<file path="config.mk">
export PLATFORM = asap7
export DESIGN_NAME = ndma_read_mgr_flat
export DESIGN_NICKNAME = d
export VERILOG_FILES = /design/src/rtl/ndma_pkg.sv /design/src/rtl/ndma_obi_bus.sv /design/src/rtl/ndma_fifo.sv /design/src/rtl/ndma_read_mgr.sv /design/src/flat_wrapper.sv
export SDC_FILE = /design/constraint.sdc
export NUM_CORES = 1
export LEC_CHECK = 0
export BUFFER_PORTS_ARGS = -buffer_cell BUFx2_ASAP7_75t_R
export CAP_MARGIN = 30
export CELL_PAD_IN_SITES_DETAIL_PLACEMENT = 0
export CELL_PAD_IN_SITES_GLOBAL_PLACEMENT = 1
export CORE_MARGIN = 1
export CORE_UTILIZATION = 38
export CORNER = TC
export CTS_CLUSTER_SIZE = 25
export DETAILED_ROUTE_END_ITERATION = 12
export PLACE_DENSITY = 0.79
export SYNTH_ARGS = -nofsm -noshare
export SYNTH_HDL_FRONTEND = slang
export SYNTH_HIERARCHICAL = 1
export SYNTH_MINIMUM_KEEP_SIZE = 0
export SYNTH_SLANG_ARGS = --single-unit
</file>
<file path="constraint.sdc">
# times in ps, capacitances in fF
create_clock -name clk_i -period 280 [get_ports clk_i]
set_input_delay 28 -clock clk_i [delete_from_list [all_inputs] [get_ports clk_i]]
set_output_delay 28 -clock clk_i [all_outputs]
set_load 5 [all_outputs]
</file>
<file path="src/rtl/ndma_pkg.sv">
// Shared NanoDMA definitions: command-state encoding and the default
// outstanding-read depth used by the read manager.
package ndma_pkg;

  localparam int unsigned MaxOutDefault = 2;

  typedef enum logic {
    EMPTY = 1'b0,
    PEND  = 1'b1
  } cmd_state_e;

endpackage

</file>
<file path="src/rtl/ndma_obi_bus.sv">
// Shared NanoDMA OBI bus bundle (32-bit address/data) with manager and
// subordinate views.
interface OBI_BUS;

  logic        req;
  logic        gnt;
  logic [31:0] addr;
  logic        we;
  logic [3:0]  be;
  logic [31:0] wdata;
  logic        rvalid;
  logic [31:0] rdata;
  logic        err;

  modport Manager (
    output req, addr, we, be, wdata,
    input  gnt, rvalid, rdata, err
  );

  modport Subordinate (
    input  req, addr, we, be, wdata,
    output gnt, rvalid, rdata, err
  );

endinterface

</file>
<file path="src/rtl/ndma_fifo.sv">
// Small synchronous FIFO with registered storage; head reads as zero when
// empty, and a pop while empty is ignored.
module ndma_fifo #(
  parameter int unsigned Width = 33,
  parameter int unsigned Depth = 2
) (
  input  logic             clk_i,
  input  logic             rst_ni,
  input  logic             push_i,
  input  logic [Width-1:0] data_i,
  input  logic             pop_i,
  output logic [Width-1:0] data_o,
  output logic             full_o,
  output logic             empty_o
);

  localparam int unsigned PtrW = (Depth > 1) ? $clog2(Depth) : 1;
  localparam int unsigned CntW = $clog2(Depth + 1);

  logic [Width-1:0] mem_q [Depth];
  logic [Width-1:0] mem_d [Depth];
  logic [PtrW-1:0]  wr_ptr_q, wr_ptr_d;
  logic [PtrW-1:0]  rd_ptr_q, rd_ptr_d;
  logic [CntW-1:0]  count_q, count_d;
  logic             do_pop;

  function automatic logic [PtrW-1:0] ptr_inc(input logic [PtrW-1:0] p);
    return (p == PtrW'(Depth - 1)) ? '0 : p + PtrW'(1);
  endfunction

  assign empty_o = (count_q == '0);
  assign full_o  = (count_q == CntW'(Depth));
  assign do_pop  = pop_i && !empty_o;
  assign data_o  = empty_o ? '0 : mem_q[rd_ptr_q];

  always_comb begin
    mem_d    = mem_q;
    wr_ptr_d = wr_ptr_q;
    rd_ptr_d = rd_ptr_q;
    count_d  = count_q;
    if (push_i) begin
      mem_d[wr_ptr_q] = data_i;
      wr_ptr_d        = ptr_inc(wr_ptr_q);
    end
    if (do_pop) begin
      rd_ptr_d = ptr_inc(rd_ptr_q);
    end
    count_d = count_q + CntW'(push_i) - CntW'(do_pop);
  end

  always_ff @(posedge clk_i or negedge rst_ni) begin
    if (!rst_ni) begin
      mem_q    <= '{default: '0};
      wr_ptr_q <= '0;
      rd_ptr_q <= '0;
      count_q  <= '0;
    end else begin
      mem_q    <= mem_d;
      wr_ptr_q <= wr_ptr_d;
      rd_ptr_q <= rd_ptr_d;
      count_q  <= count_d;
    end
  end

endmodule

</file>
<file path="src/rtl/ndma_read_mgr.sv">
// NanoDMA read manager: single-entry command stage issuing OBI reads, with a
// credit counter bounding in-flight reads to the depth of the response FIFO.
module ndma_read_mgr
  import ndma_pkg::*;
#(
  parameter int unsigned MaxOut = MaxOutDefault
) (
  input  logic        clk_i,
  input  logic        rst_ni,
  input  logic        req_i,
  input  logic [31:0] addr_i,
  output logic        ready_o,
  output logic        rvalid_o,
  output logic [31:0] rdata_o,
  output logic        err_o,
  input  logic        rready_i,
  output logic        busy_o,
  OBI_BUS.Manager     read_mgr
);

  localparam int unsigned CntW = $clog2(MaxOut + 1);

  cmd_state_e       state_q, state_d;
  logic [31:0]      addr_q, addr_d;
  logic [CntW-1:0]  cnt_q, cnt_d;
  logic             accept;
  logic             pop;
  logic             fifo_empty;
  logic             fifo_full;
  logic [32:0]      fifo_head;

  assign ready_o = (state_q == EMPTY) && (cnt_q < CntW'(MaxOut));
  assign accept  = req_i && ready_o;
  assign pop     = rvalid_o && rready_i;
  assign busy_o  = (cnt_q != '0);

  assign read_mgr.req   = (state_q == PEND);
  assign read_mgr.addr  = (state_q == PEND) ? addr_q : '0;
  assign read_mgr.we    = 1'b0;
  assign read_mgr.be    = '1;
  assign read_mgr.wdata = '0;

  // A credit is taken on command accept and returned on pop, so the FIFO
  // can never hold more responses than it has entries.
  always_comb begin
    state_d = state_q;
    addr_d  = addr_q;
    cnt_d   = cnt_q;
    unique case (state_q)
      EMPTY: begin
        if (accept) begin
          state_d = PEND;
          addr_d  = addr_i;
        end
      end
      PEND: begin
        if (read_mgr.gnt) begin
          state_d = EMPTY;
        end
      end
      default: state_d = EMPTY;
    endcase
    if (accept && !pop) begin
      cnt_d = cnt_q + CntW'(1);
    end else if (!accept && pop) begin
      cnt_d = cnt_q - CntW'(1);
    end
  end

  always_ff @(posedge clk_i or negedge rst_ni) begin
    if (!rst_ni) begin
      state_q <= EMPTY;
      addr_q  <= '0;
      cnt_q   <= '0;
    end else begin
      state_q <= state_d;
      addr_q  <= addr_d;
      cnt_q   <= cnt_d;
    end
  end

  ndma_fifo #(
    .Width (33),
    .Depth (MaxOut)
  ) u_rsp_fifo (
    .clk_i   (clk_i),
    .rst_ni  (rst_ni),
    .push_i  (read_mgr.rvalid),
    .data_i  ({read_mgr.err, read_mgr.rdata}),
    .pop_i   (pop),
    .data_o  (fifo_head),
    .full_o  (fifo_full),
    .empty_o (fifo_empty)
  );

  assign rvalid_o = !fifo_empty;
  assign rdata_o  = fifo_head[31:0];
  assign err_o    = fifo_head[32];

  rsp_no_overflow : assert property (
    @(posedge clk_i) disable iff (!rst_ni) read_mgr.rvalid |-> !fifo_full
  );

endmodule

</file>
<file path="src/flat_wrapper.sv">
// flat-port wrapper written by rule: the top's interface ports become plain ports
module ndma_read_mgr_flat import ndma_pkg::*;
#(
  parameter int unsigned MaxOut = MaxOutDefault
)
  (clk_i, rst_ni, req_i, addr_i, ready_o, rvalid_o, rdata_o, err_o, rready_i, busy_o, read_mgr_req, read_mgr_addr, read_mgr_we, read_mgr_be, read_mgr_wdata, read_mgr_gnt, read_mgr_rvalid, read_mgr_rdata, read_mgr_err);
  OBI_BUS read_mgr_i ();
  input  logic clk_i;
  input  logic rst_ni;
  input  logic req_i;
  input  logic [31:0] addr_i;
  output logic ready_o;
  output logic rvalid_o;
  output logic [31:0] rdata_o;
  output logic err_o;
  input  logic rready_i;
  output logic busy_o;
  output wire logic [$bits(read_mgr_i.req)-1:0] read_mgr_req;
  output wire logic [$bits(read_mgr_i.addr)-1:0] read_mgr_addr;
  output wire logic [$bits(read_mgr_i.we)-1:0] read_mgr_we;
  output wire logic [$bits(read_mgr_i.be)-1:0] read_mgr_be;
  output wire logic [$bits(read_mgr_i.wdata)-1:0] read_mgr_wdata;
  input wire logic [$bits(read_mgr_i.gnt)-1:0] read_mgr_gnt;
  input wire logic [$bits(read_mgr_i.rvalid)-1:0] read_mgr_rvalid;
  input wire logic [$bits(read_mgr_i.rdata)-1:0] read_mgr_rdata;
  input wire logic [$bits(read_mgr_i.err)-1:0] read_mgr_err;
  assign read_mgr_req = read_mgr_i.req;
  assign read_mgr_addr = read_mgr_i.addr;
  assign read_mgr_we = read_mgr_i.we;
  assign read_mgr_be = read_mgr_i.be;
  assign read_mgr_wdata = read_mgr_i.wdata;
  assign read_mgr_i.gnt = read_mgr_gnt;
  assign read_mgr_i.rvalid = read_mgr_rvalid;
  assign read_mgr_i.rdata = read_mgr_rdata;
  assign read_mgr_i.err = read_mgr_err;
  ndma_read_mgr #(.MaxOut(MaxOut)) u_core (.clk_i(clk_i), .rst_ni(rst_ni), .req_i(req_i), .addr_i(addr_i), .ready_o(ready_o), .rvalid_o(rvalid_o), .rdata_o(rdata_o), .err_o(err_o), .rready_i(rready_i), .busy_o(busy_o), .read_mgr(read_mgr_i));
endmodule
</file>
Word level (Yosys, flattened, before mapping)
Cells that the tools add are included.
{ "word_totals": {"word_cells": 50, "register_bits": 105, "in_bits": 71} }
{ "op_classes": {"addsub": 6, "muxes": 15, "n_bitwise": 3, "reduce_logical": 14, "magnitude_cmp": 4} }
{ "ops": {"columns": ["op", "count"], "rows": [
  ["$mux W33", 5],
  ["$bwmux W66", 1],
  ["$demux W33 S1", 1],
  ["$mux W32", 1],
  ["$logic_and A1 B1 Y1", 7],
  ["$ge A2 B2 Y1 const B", 2],
  ["$mux W1", 4],
  ["$mux W2", 2],
  ["$not A1 Y2", 2],
  ["$reduce_bool A2 Y1", 2],
  ["$logic_not A1 Y1", 3],
  ["$add A1 B1 Y1 const B", 2],
  ["$add A2 B1 Y2", 1],
  ["$add A2 B1 Y2 const B", 1],
  ["$logic_not A2 Y1", 1],
  ["$lt A2 B1 Y1 const B", 1],
  ["$lt A2 B2 Y1 const B", 1],
  ["$pmux W1 S2", 1],
  ["$reduce_and A2 Y1", 1],
  ["$sub A2 B1 Y2", 1],
  ["$sub A2 B1 Y2 const B", 1],
  ["$not A1 Y1", 1]
]} }

Logic depth before layout (Yosys ltp)
Gate-level depths: netlist of run 1.
{ "logic_depth": {"depth_word": 7, "mapped_depth": 9, "mapped_depth_nobuf": 8} }

By module
The synthesis of run 1 kept the hierarchy.
{ "by_module_without_submodules": {"columns": ["module", "cells_per_inst", "n_inst", "seq_area_each_um2", "area_per_inst_um2"], "rows": [
  ["ndma_fifo", 352, 1, 26.536, 51.482],
  ["ndma_read_mgr", 197, 1, 13.268, 27.892]
]} }

Worst setup path after synthesis of run 1
OpenSTA, ideal clock, no wires.
{ "synth_timing": {"kind": "register to register", "start": "register u_core.u_rsp_fifo.count_q[0]", "end": "register u_core.u_rsp_fifo.count_q[0]", "setup_slack_ps": -23.7, "setup_ps": 8.5, "path_stages_with_launch": 10, "arrival_ps": 295.2, "n_path_buf": 1, "period_less_slack_ps": 303.7, "cell_sequence": "DFFASRHQNx1 NAND2x1 BUFx2 INVx1 INVx2 NAND2x2 INVx2 INVx1 OR4x1 OA211x2"} }
{ "synth_between": {"elab_chain_len": 5, "word_cells_on_any_way": 6} }
{ "synth_rtl": {"columns": ["item", "line_no", "source"], "rows": [
  ["from (decl)", "ndma_fifo.sv:24", "logic [CntW-1:0] count_q, count_d;"],
  ["from (signal assigned)", "ndma_fifo.sv:61", "count_q <= count_d;"],
  ["$logic_not A2 Y1", "ndma_fifo.sv:31", "assign empty_o = (count_q == '0);"],
  ["net u_core.fifo_empty", "ndma_read_mgr.sv:28", "logic fifo_empty;"],
  ["$logic_not A1 Y1", "ndma_read_mgr.sv:96", "assign rvalid_o = !fifo_empty;"],
  ["net rvalid_o", "flat_wrapper.sv:13", "output logic rvalid_o;"],
  ["$logic_and A1 B1 Y1", "ndma_read_mgr.sv:34", "assign pop = rvalid_o && rready_i;"],
  ["net u_core.pop", "ndma_read_mgr.sv:27", "logic pop;"],
  ["$logic_and A1 B1 Y1", "ndma_fifo.sv:33", "assign do_pop = pop_i && !empty_o;"],
  ["$sub A2 B1 Y2", "ndma_fifo.sv:48", "count_d = count_q + CntW'(push_i) - CntW'(do_pop);"],
  ["net u_core.u_rsp_fifo.count_d[0]", "ndma_fifo.sv:24", null]
]} }
The timed path passes the listed nets, and every way through them passes these cells.
A chain may end at the register's enable or synchronous reset.

Final worst setup path of run 1
{ "layout_timing": {"start": "register u_core.u_rsp_fifo.count_q[0]", "end": "output port rdata_o[25]"} }
{ "layout_between": {"elab_chain_len": 2} }
{ "layout_rtl": {"columns": ["item", "line_no", "source"], "rows": [
  ["$logic_not A2 Y1", "ndma_fifo.sv:31", null],
  ["$mux W33", "ndma_fifo.sv:34", "assign data_o = empty_o ? '0 : mem_q[rd_ptr_q];"],
  ["to (decl)", "flat_wrapper.sv:14", "output logic [31:0] rdata_o;"]
]} }
No other way between the ends.

==> results.sh, run 1 <==
export IMPL_status="complete, but fails checks"
export IMPL_critical_path_class="reg -> out"
export IMPL_wl_per_cell_um=1.89
export IMPL_wl_m2_um=709
export IMPL_worstPathMaxFanout=17
export IMPL_firstDrtPassIters=4
export IMPL_crit_family="flip-flops"
export IMPL_final_area_um2=110
export IMPL_grt_pass1_wl_um=3070
export IMPL_drt_wl_total_um=1960
export IMPL_avgViaCountPerCell=6.01
export IMPL_gp_congestion=0.535
export IMPL_startpoint="u_core/u_rsp_fifo/count_q[0]$_DFF_PN0_"
export IMPL_final_util=0.534
export IMPL_dieWidth_um=16.4
export IMPL_syn_area_um2=79.3
export IMPL_final_cell_mix="BUFx2, TIEHIx1, DFFASRHQNx1"
export IMPL_end_kind="primary output"
export IMPL_report_final_slew_viol_count=0
export IMPL_mostFrequentLayoutCell="BUFx2"
export IMPL_n_antenna_cell=0
export IMPL_area_delta_synth_final_pct=38.9
export IMPL_path_depth=4
export IMPL_leakagePower_nw=76.4
export IMPL_synth_cells=548
export IMPL_required_ps=252
export IMPL_die_h_um=16.4
export IMPL_drive_above_1_share=0.445
export IMPL_port_buffers=139
export IMPL_period_needed_ps=290
export IMPL_fin_crit_sh=1.04
export IMPL_grt_usage=0.0889
export IMPL_yosys_warnings=34
export IMPL_slew_headroom=0.525
export IMPL_critical_path_max_stage_delay_ps=72
export IMPL_clockBufferDepth=2
export IMPL_drc=0
export IMPL_hold_ws_ps=6.38
export IMPL_r2r_end="u_core/u_rsp_fifo/count_q[0]$_DFF_PN0_"
export IMPL_fill_cells=1096
export IMPL_clkTransAtPathRegs_ps=32
export IMPL_synth_avg_cell_area_um2=0.145
export IMPL_grt_max_degree=46
export IMPL_setup_viol=33
export IMPL_finalHoldViolations=0
export IMPL_rows=53
export IMPL_clock_sinks=105
export IMPL_clk_latency_ps=66
export IMPL_drt_iter0_markers=188
export IMPL_critical_path_arrival_ps=262
export IMPL_start_kind="flop"
export IMPL_cp_slowest_cell="DFFASRHQNx1"
export IMPL_placed_cell_area_um2=93.5
export IMPL_r2r_setup_slack_ps=18
export IMPL_cts_root_buf="BUFx4"
export IMPL_overflow=0
export IMPL_dp_cells=872
export IMPL_crit_chain="NAND2x2, BUFx12f, OA211x2, BUFx6f"
export IMPL_fin_ws_ps=-9.91
export IMPL_fmax_mhz=3450
export IMPL_wl_m4_um=205
export IMPL_cap_viol_max_count=0
export IMPL_fin_skew_ps=3.96
export IMPL_layout_cells_non_filler=1035
export IMPL_start_util=0.384
export IMPL_wl_m3_um=939
export IMPL_grt_pass1_vias=6333
export IMPL_nNetsFinal=996
export IMPL_cts_buffers=9
export IMPL_hp_class="in -> reg"
export IMPL_rr_worst_depth=9
export IMPL_rsz0062_at_grt="yes"
export IMPL_hpwl_um=1220
export IMPL_crit_end="rdata_o[25]"
export IMPL_pre_cts_ws_ps=28.3
export IMPL_power_density_nw_per_um2=26800
export IMPL_routed_via_count=6225
export IMPL_htree_levels=3
export IMPL_cts_tree="done"
export IMPL_violations="setup timing"
export IMPL_ios=177
export IMPL_dieArea_um2=270
export IMPL_tightest_slew_ps=152
export IMPL_irDropWorstVdd_mv=8.02
export IMPL_worst_path_buf_inv=2
export IMPL_ant_nets=0
export IMPL_coreArea_um2=206
export IMPL_r2r_start="u_core/u_rsp_fifo/count_q[1]$_DFF_PN0_"
## registers in the layout, summed over array words and instances (netlist names)
| name | count |
|---|---|
| u_core/u_rsp_fifo/mem_q | 66 |
| u_core/u_rsp_fifo/rd_ptr_q | 1 |
| u_core/u_rsp_fifo/wr_ptr_q | 1 |
| u_core/cnt_q | 2 |
| u_core/u_rsp_fifo/count_q | 2 |
| u_core/read_mgr.req | 1 |
| u_core/addr_q | 32 |
## what timing repair did
action,4_1_cts,5_1_grt
endpoints found under the setup margin,54,41
resized for setup,129,6
setup buffers,5,0
endpoints found under the hold margin,130,2
hold buffers,134,2
pin swaps,13,12
gates cloned,6,1
## report_power, final
part,switching [mW],leakage (nW),internal (mW),total (mW)
Clock,0.151,2.05,0.0951,0.246
Combinational,0.913,56.4,0.882,1.80
Sequential,0.162,18.0,0.747,0.910
Total,1.23,76.4,1.72,2.95
## worst min-delay path by stage
stage	startpoint	slack, ps	cells past startpoint	to
after floorplan	rst_ni	7	0	u_core/addr_q[0]$_DFFE_PN0P_
after global placement	read_mgr_gnt	42	2	u_core/read_mgr.req$_DFF_PN0_
after detailed placement	rst_ni	41	1	u_core/u_rsp_fifo/mem_q[42]$_DFFE_PN0P_
after CTS	read_mgr_rdata[18]	0.03	3	u_core/u_rsp_fifo/mem_q[51]$_DFFE_PN0P_
after global routing	read_mgr_rdata[9]	1	4	u_core/u_rsp_fifo/mem_q[9]$_DFFE_PN0P_
final	read_mgr_rdata[13]	6	4	u_core/u_rsp_fifo/mem_q[13]$_DFFE_PN0P_
## layer usage
metal,vias to the layer above,part of all wire,GRT usage
M2,3325,0.36,0.192
M3,441,0.48,0.180
M7,-,0,0
M5,0,0.054,0.0304
M6,0,0,0
M4,106,0.10,0.0349
M1,2353,-,-
## stage by stage
stage,setup TNS [ps],total power [mW]
floorplan,0,2.12
global placement,0,2.37
detailed placement,0,2.38
CTS,-133,2.94
global route,-502,3.05
finish,-163,2.95
## worst min-delay path, stage by stage
cell and delay (ps):
BUFx2 15, BUFx2 18, AND3x1 16, AO21x1 17
## final cells by class
class                      instances  area, µm²  share of cell area
clock buffer                      12       1.37              0.0124
clock inverter                     3      0.292             0.00265
inverter                          45       2.07              0.0188
multi-input combinational        320       30.7               0.279
sequential                       105       39.8               0.361
tap                              106       3.09              0.0281
tie                              142       6.21              0.0564
timing repair buffer             302       26.6               0.241
No activity file was read; power rests on OpenSTA's default activity.
==> run 2, diff against run 1 <==
--- a/config.mk
+++ b/config.mk
@@ -9,10 +9,10 @@
 export CAP_MARGIN = 30
 export CELL_PAD_IN_SITES_DETAIL_PLACEMENT = 0
 export CELL_PAD_IN_SITES_GLOBAL_PLACEMENT = 1
+export CORE_ASPECT_RATIO = 0.8
 export CORE_MARGIN = 1
 export CORE_UTILIZATION = 38
 export CORNER = TC
-export CTS_CLUSTER_SIZE = 25
 export DETAILED_ROUTE_END_ITERATION = 12
 export PLACE_DENSITY = 0.79
 export SYNTH_ARGS = -nofsm -noshare
==> results.sh, run 2 (synthesis results as in run 1) <==
export IMPL_critical_path_class="reg -> out"
export IMPL_critical_path_max_stage_delay_ps=68
export IMPL_clock_sinks=105
export IMPL_port_buffers=139
export IMPL_finalHoldViolations=0
export IMPL_clkTransAtPathRegs_ps=32
export IMPL_r2r_setup_slack_ps=9
export IMPL_overflow=0
export IMPL_htree_levels=3
export IMPL_drt_iter0_markers=162
export IMPL_drive_above_1_share=0.452
export IMPL_dp_cells=858
export IMPL_mostFrequentLayoutCell="BUFx2"
export IMPL_end_kind="primary output"
export IMPL_period_needed_ps=291
export IMPL_rows=47
export IMPL_final_util=0.546
export IMPL_r2r_end="u_core/u_rsp_fifo/count_q[0]$_DFF_PN0_"
export IMPL_power_mw=2.99
export IMPL_start_util=0.388
export IMPL_ios=177
export IMPL_grt_pass1_vias=6382
export IMPL_fin_skew_ps=4.77
export IMPL_clockBufferDepth=2
export IMPL_clk_latency_ps=68
export IMPL_hold_depth=3
export IMPL_cts_root_buf="BUFx4"
export IMPL_report_final_slew_viol_count=0
export IMPL_required_ps=252
export IMPL_wl_m2_um=679
export IMPL_area_delta_synth_final_pct=40.5
export IMPL_wl_per_cell_um=1.90
export IMPL_gp_congestion=0.548
export IMPL_ant_nets=0
export IMPL_cts_buffers=9
export IMPL_dieWidth_um=18.1
export IMPL_path_depth=5
export IMPL_min_from="req_i"
export IMPL_drc=0
export IMPL_coreArea_um2=204
export IMPL_regMostFlops="u_core/u_rsp_fifo/mem_q"
export IMPL_power_density_nw_per_um2=26900
export IMPL_cap_viol_max_count=0
export IMPL_cp_slowest_cell="DFFASRHQNx1"
export IMPL_irDropWorstVdd_mv=9.16
export IMPL_dieArea_um2=271
export IMPL_start_kind="flop"
export IMPL_worstPathMaxFanout=10
export IMPL_drt_wl_total_um=1960
export IMPL_layout_cells_non_filler=1032
export IMPL_status="complete, but fails checks"
export IMPL_critical_path_arrival_ps=263
export IMPL_wl_m3_um=1000
export IMPL_rr_worst_depth=9
export IMPL_avgViaCountPerCell=6.21
export IMPL_fin_ws_ps=-11.1
export IMPL_r2r_start="u_core/u_rsp_fifo/count_q[1]$_DFF_PN0_"
export IMPL_setup_viol=33
export IMPL_hp_class="in -> reg"
export IMPL_worst_path_buf_inv=3
export IMPL_fin_crit_sh=1.04
export IMPL_leakagePower_nw=78.2
export IMPL_die_h_um=14.9
export IMPL_slew_headroom=0.468
export IMPL_tightest_slew_ps=170
export IMPL_routed_via_count=6409
export IMPL_grt_max_degree=47
export IMPL_top_regs="u_core/u_rsp_fifo/mem_q (66), u_core/addr_q (32)"
export IMPL_firstDrtPassIters=3
export IMPL_nNetsFinal=1004
export IMPL_cts_tree="done"
export IMPL_largest_reg_flops=66
export IMPL_n_antenna_cell=0
export IMPL_crit_family="buffers and inverters"
export IMPL_final_cell_mix="BUFx2, TIEHIx1, DFFASRHQNx1"
export IMPL_grt_pass1_wl_um=3080
export IMPL_hold_end="u_core/cnt_q[1]$_DFFE_PN0P_"
export IMPL_crit_chain="BUFx3, BUFx12f, NAND2x1, OA211x2, BUFx6f"
export IMPL_wl_m4_um=178
export IMPL_violations="setup timing"
export IMPL_hpwl_um=1260
export IMPL_grt_usage=0.0884
export IMPL_fmax_mhz=3440
export IMPL_rsz0062_at_grt="yes"
==> run 2: worst max-delay path by stage <==
stage,startpoint,endpoint
global placement,u_core/u_rsp_fifo/wr_ptr_q$_DFFE_PN0P_,u_core/u_rsp_fifo/mem_q[0]$_DFFE_PN0P_
CTS,u_core/u_rsp_fifo/rd_ptr_q$_DFFE_PN0P_,rdata_o[4]
floorplan,u_core/u_rsp_fifo/count_q[0]$_DFF_PN0_,u_core/u_rsp_fifo/count_q[0]$_DFF_PN0_
detailed placement,u_core/u_rsp_fifo/count_q[0]$_DFF_PN0_,u_core/u_rsp_fifo/count_q[0]$_DFF_PN0_
finish,u_core/u_rsp_fifo/rd_ptr_q$_DFFE_PN0P_,rdata_o[19]
global route,u_core/u_rsp_fifo/rd_ptr_q$_DFFE_PN0P_,rdata_o[4]
==> run 2: final cells by class <==
| cell class | count | area [µm²] |
|---|---|---|
| inverter | 45 | 2.07 |
| tap | 94 | 2.74 |
| clock inverter | 6 | 1.01 |
| tie | 142 | 6.21 |
| timing repair buffer | 310 | 27.6 |
| fill | 1073 | 92.8 |
| multi-input combinational | 320 | 30.8 |
| clock buffer | 10 | 1.12 |
| sequential | 105 | 39.8 |
==> run 2: worst reg2reg max path: cells and delay by family, from the launching register on <==
kind | cells | stage delay (ps)
AO/OA/AOI/OAI | 1 | 37
flip-flops | 1 | 75
AND/OR/NAND/NOR | 3 | 82
buffers and inverters | 5 | 73
==> run 2: report_power, final <==
| group | total, mW | internal [mW] | switching, mW | leakage [nW] |
|---|---|---|---|---|
| Sequential | 0.911 | 0.747 | 0.164 | 18.0 |
| Combinational | 1.84 | 0.909 | 0.926 | 58.1 |
| Clock | 0.248 | 0.0865 | 0.161 | 2.08 |
| Total | 2.99 | 1.74 | 1.25 | 78.2 |
==> run 2: timing repair <==
action / 4_1_cts / 5_1_grt
endpoints found under the setup margin: 34 / 45
endpoints found under the hold margin: 132 / 6
setup buffers: 5 / 2
pin swaps: 18 / 4
hold buffers: 135 / 6
gates cloned: 8 / 2
resized for setup: 141 / 14
==> run 2: metal layers <==
layer | track usage | share of wire | up-vias
M2 | 0.186 | 0.35 | 3477
M6 | 0 | 0 | 0
M4 | 0.0296 | 0.091 | 127
M1 | - | - | 2369
M5 | 0.0302 | 0.050 | 0
M3 | 0.185 | 0.51 | 436
M7 | 0 | 0 | -
==> run 2: per-stage QoR <==
step	hold WS, ps	setup TNS (ps)	area [µm²]	worst slack, ps
floorplan	6.84	0	85.4	0.482
global placement	41.4	0	93.0	39.0
detailed placement	41.7	0	93.0	34.7
CTS	1.26	-263	110	-11.5
global route	0.216	-556	111	-18.9
finish	2.85	-232	111	-11.1
==> run 3, diff against run 2 <==
--- a/config.mk
+++ b/config.mk
@@ -15,6 +15,7 @@
 export CORNER = TC
 export DETAILED_ROUTE_END_ITERATION = 12
 export PLACE_DENSITY = 0.79
+export RECOVER_POWER = 25
 export SYNTH_ARGS = -nofsm -noshare
 export SYNTH_HDL_FRONTEND = slang
 export SYNTH_HIERARCHICAL = 1
==> results.sh, run 3 (synthesis results as in run 1) <==
export IMPL_cts_root_buf="BUFx4"
export IMPL_worstPathMaxFanout=10
export IMPL_drt_wl_total_um=1960
export IMPL_finalHoldViolations=0
export IMPL_die_h_um=14.9
export IMPL_grt_pass1_wl_um=3080
export IMPL_fin_skew_ps=4.77
export IMPL_dieArea_um2=271
export IMPL_fin_ws_ps=-11.1
export IMPL_avgViaCountPerCell=6.21
export IMPL_clkTransAtPathRegs_ps=32
export IMPL_hold_end="u_core/cnt_q[1]$_DFFE_PN0P_"
export IMPL_largest_reg_flops=66
export IMPL_routed_via_count=6407
export IMPL_port_buffers=139
export IMPL_tightest_slew_ps=216
export IMPL_firstDrtPassIters=3
export IMPL_clockBufferDepth=2
export IMPL_fin_crit_sh=1.04
export IMPL_coreArea_um2=204
export IMPL_cts_tree="done"
export IMPL_hold_depth=3
export IMPL_irDropWorstVdd_mv=9.16
export IMPL_grt_usage=0.0884
export IMPL_clk_latency_ps=68
export IMPL_drt_iter0_markers=158
export IMPL_dp_cells=858
export IMPL_fmax_mhz=3440
export IMPL_dieWidth_um=18.1
export IMPL_grt_pass1_vias=6382
export IMPL_rows=47
export IMPL_hpwl_um=1260
export IMPL_startpoint="u_core/u_rsp_fifo/rd_ptr_q$_DFFE_PN0P_"
export IMPL_critical_path_arrival_ps=263
export IMPL_n_antenna_cell=0
export IMPL_gp_congestion=0.548
export IMPL_power_density_nw_per_um2=26900
export IMPL_area_delta_synth_final_pct=40.4
export IMPL_mostFrequentLayoutCell="BUFx2"
export IMPL_htree_levels=3
export IMPL_r2r_setup_slack_ps=9
export IMPL_ant_nets=0
export IMPL_violations="setup timing"
export IMPL_end_kind="primary output"
export IMPL_cts_buffers=9
export IMPL_cap_viol_max_count=0
export IMPL_drive_above_1_share=0.452
export IMPL_grt_max_degree=47
export IMPL_rsz0062_at_grt="yes"
export IMPL_final_cell_mix="BUFx2, TIEHIx1, DFFASRHQNx1"
export IMPL_hold_ws_ps=2.85
export IMPL_setup_viol=33
export IMPL_start_util=0.388
export IMPL_required_ps=252
export IMPL_start_kind="flop"
export IMPL_min_from="req_i"
export IMPL_rr_worst_depth=9
export IMPL_wl_per_cell_um=1.90
export IMPL_placed_cell_area_um2=93.0
export IMPL_r2r_start="u_core/u_rsp_fifo/count_q[1]$_DFF_PN0_"
export IMPL_top_regs="u_core/u_rsp_fifo/mem_q (66), u_core/addr_q (32)"
export IMPL_status="complete, but fails checks"
export IMPL_overflow=0
export IMPL_critical_path_class="reg -> out"
export IMPL_layout_cells_non_filler=1032
export IMPL_nNetsFinal=1004
export IMPL_clock_sinks=105
export IMPL_slew_headroom=0.324
export IMPL_fill_cells=1071
export IMPL_ios=177
export IMPL_hp_class="in -> reg"
export IMPL_leakagePower_nw=78.0
export IMPL_r2r_end="u_core/u_rsp_fifo/count_q[0]$_DFF_PN0_"
export IMPL_report_final_slew_viol_count=0
export IMPL_final_area_um2=111
export IMPL_period_needed_ps=291
export IMPL_regMostFlops="u_core/u_rsp_fifo/mem_q"
export IMPL_drc=0
[run 3: cell types whose count changed in the layout (fill, tap and decap cells not counted)]
| cell | previous run | this run |
|---|---|---|
| BUFx3 | 19 | 17 |
| BUFx2 | 235 | 238 |
| BUFx6f | 44 | 43 |
[run 3: report_power, final]
part / internal, mW / switching [mW] / total, mW
Combinational: 0.909 / 0.926 / 1.83
Sequential: 0.747 / 0.164 / 0.911
Clock: 0.0865 / 0.161 / 0.248
[run 3: how the worst max path moves through the flow]
stage	end	slack [ps]	cells past startpoint
2_1_floorplan	u_core/u_rsp_fifo/count_q[0]$_DFF_PN0_	0.5	9
3_3_place_gp	u_core/u_rsp_fifo/mem_q[0]$_DFFE_PN0P_	39	3
3_5_place_dp	u_core/u_rsp_fifo/count_q[0]$_DFF_PN0_	35	8
4_1_cts	rdata_o[4]	-11	5
5_1_grt	rdata_o[4]	-19	5
6_report	rdata_o[19]	-11	5
[run 3: through the flow]
step / power [mW] / setup TNS [ps] / util / setup slack [ps]
2_1_floorplan: 2.12 / 0 / - / 0.482
3_3_place_gp: 2.36 / 0 / 0.456 / 39.0
3_5_place_dp: 2.38 / 0 / 0.456 / 34.7
4_1_cts: 2.97 / -263 / 0.540 / -11.5
5_1_grt: 3.09 / -556 / 0.545 / -18.9
6_report: 2.99 / -231 / 0.545 / -11.1
[run 3: area by class of cell]
class	instances	area, µm²	share of cell area
Clock inverter	6	1.01	0.00904
Inverter	45	2.07	0.0186
Timing Repair Buffer	310	27.5	0.247
Multi-Input combinational cell	320	30.8	0.277
Sequential cell	105	39.8	0.358
Tie cell	142	6.21	0.0558
Clock buffer	10	1.12	0.0101
Tap cell	94	2.74	0.0246
[run 3: what timing repair did]
action                                  in CTS  in global routing
setup buffers                                5                  2
endpoints found under the hold margin      132                  6
gates cloned                                 8                  2
gates resized for setup                    141                 14
endpoints found under the setup margin      34                 45
hold buffers                               135                  6
pin swaps                                   18                  4
[run 3: critical path: stages (launching register included)]
cell and delay, ps:
DFFASRHQNx1 68, BUFx3 31, BUFx12f 23, NAND2x1 10, OA211x2 39, BUFx6f 21
[run 3: per-layer routing]
layer,up-vias,global-route usage,wire (µm)
M2,3475,0.186,680
M3,436,0.185,1000
M1,2369,-,-
M6,0,0,0
M7,-,0,0
M4,127,0.0296,178
M5,0,0.0302,99
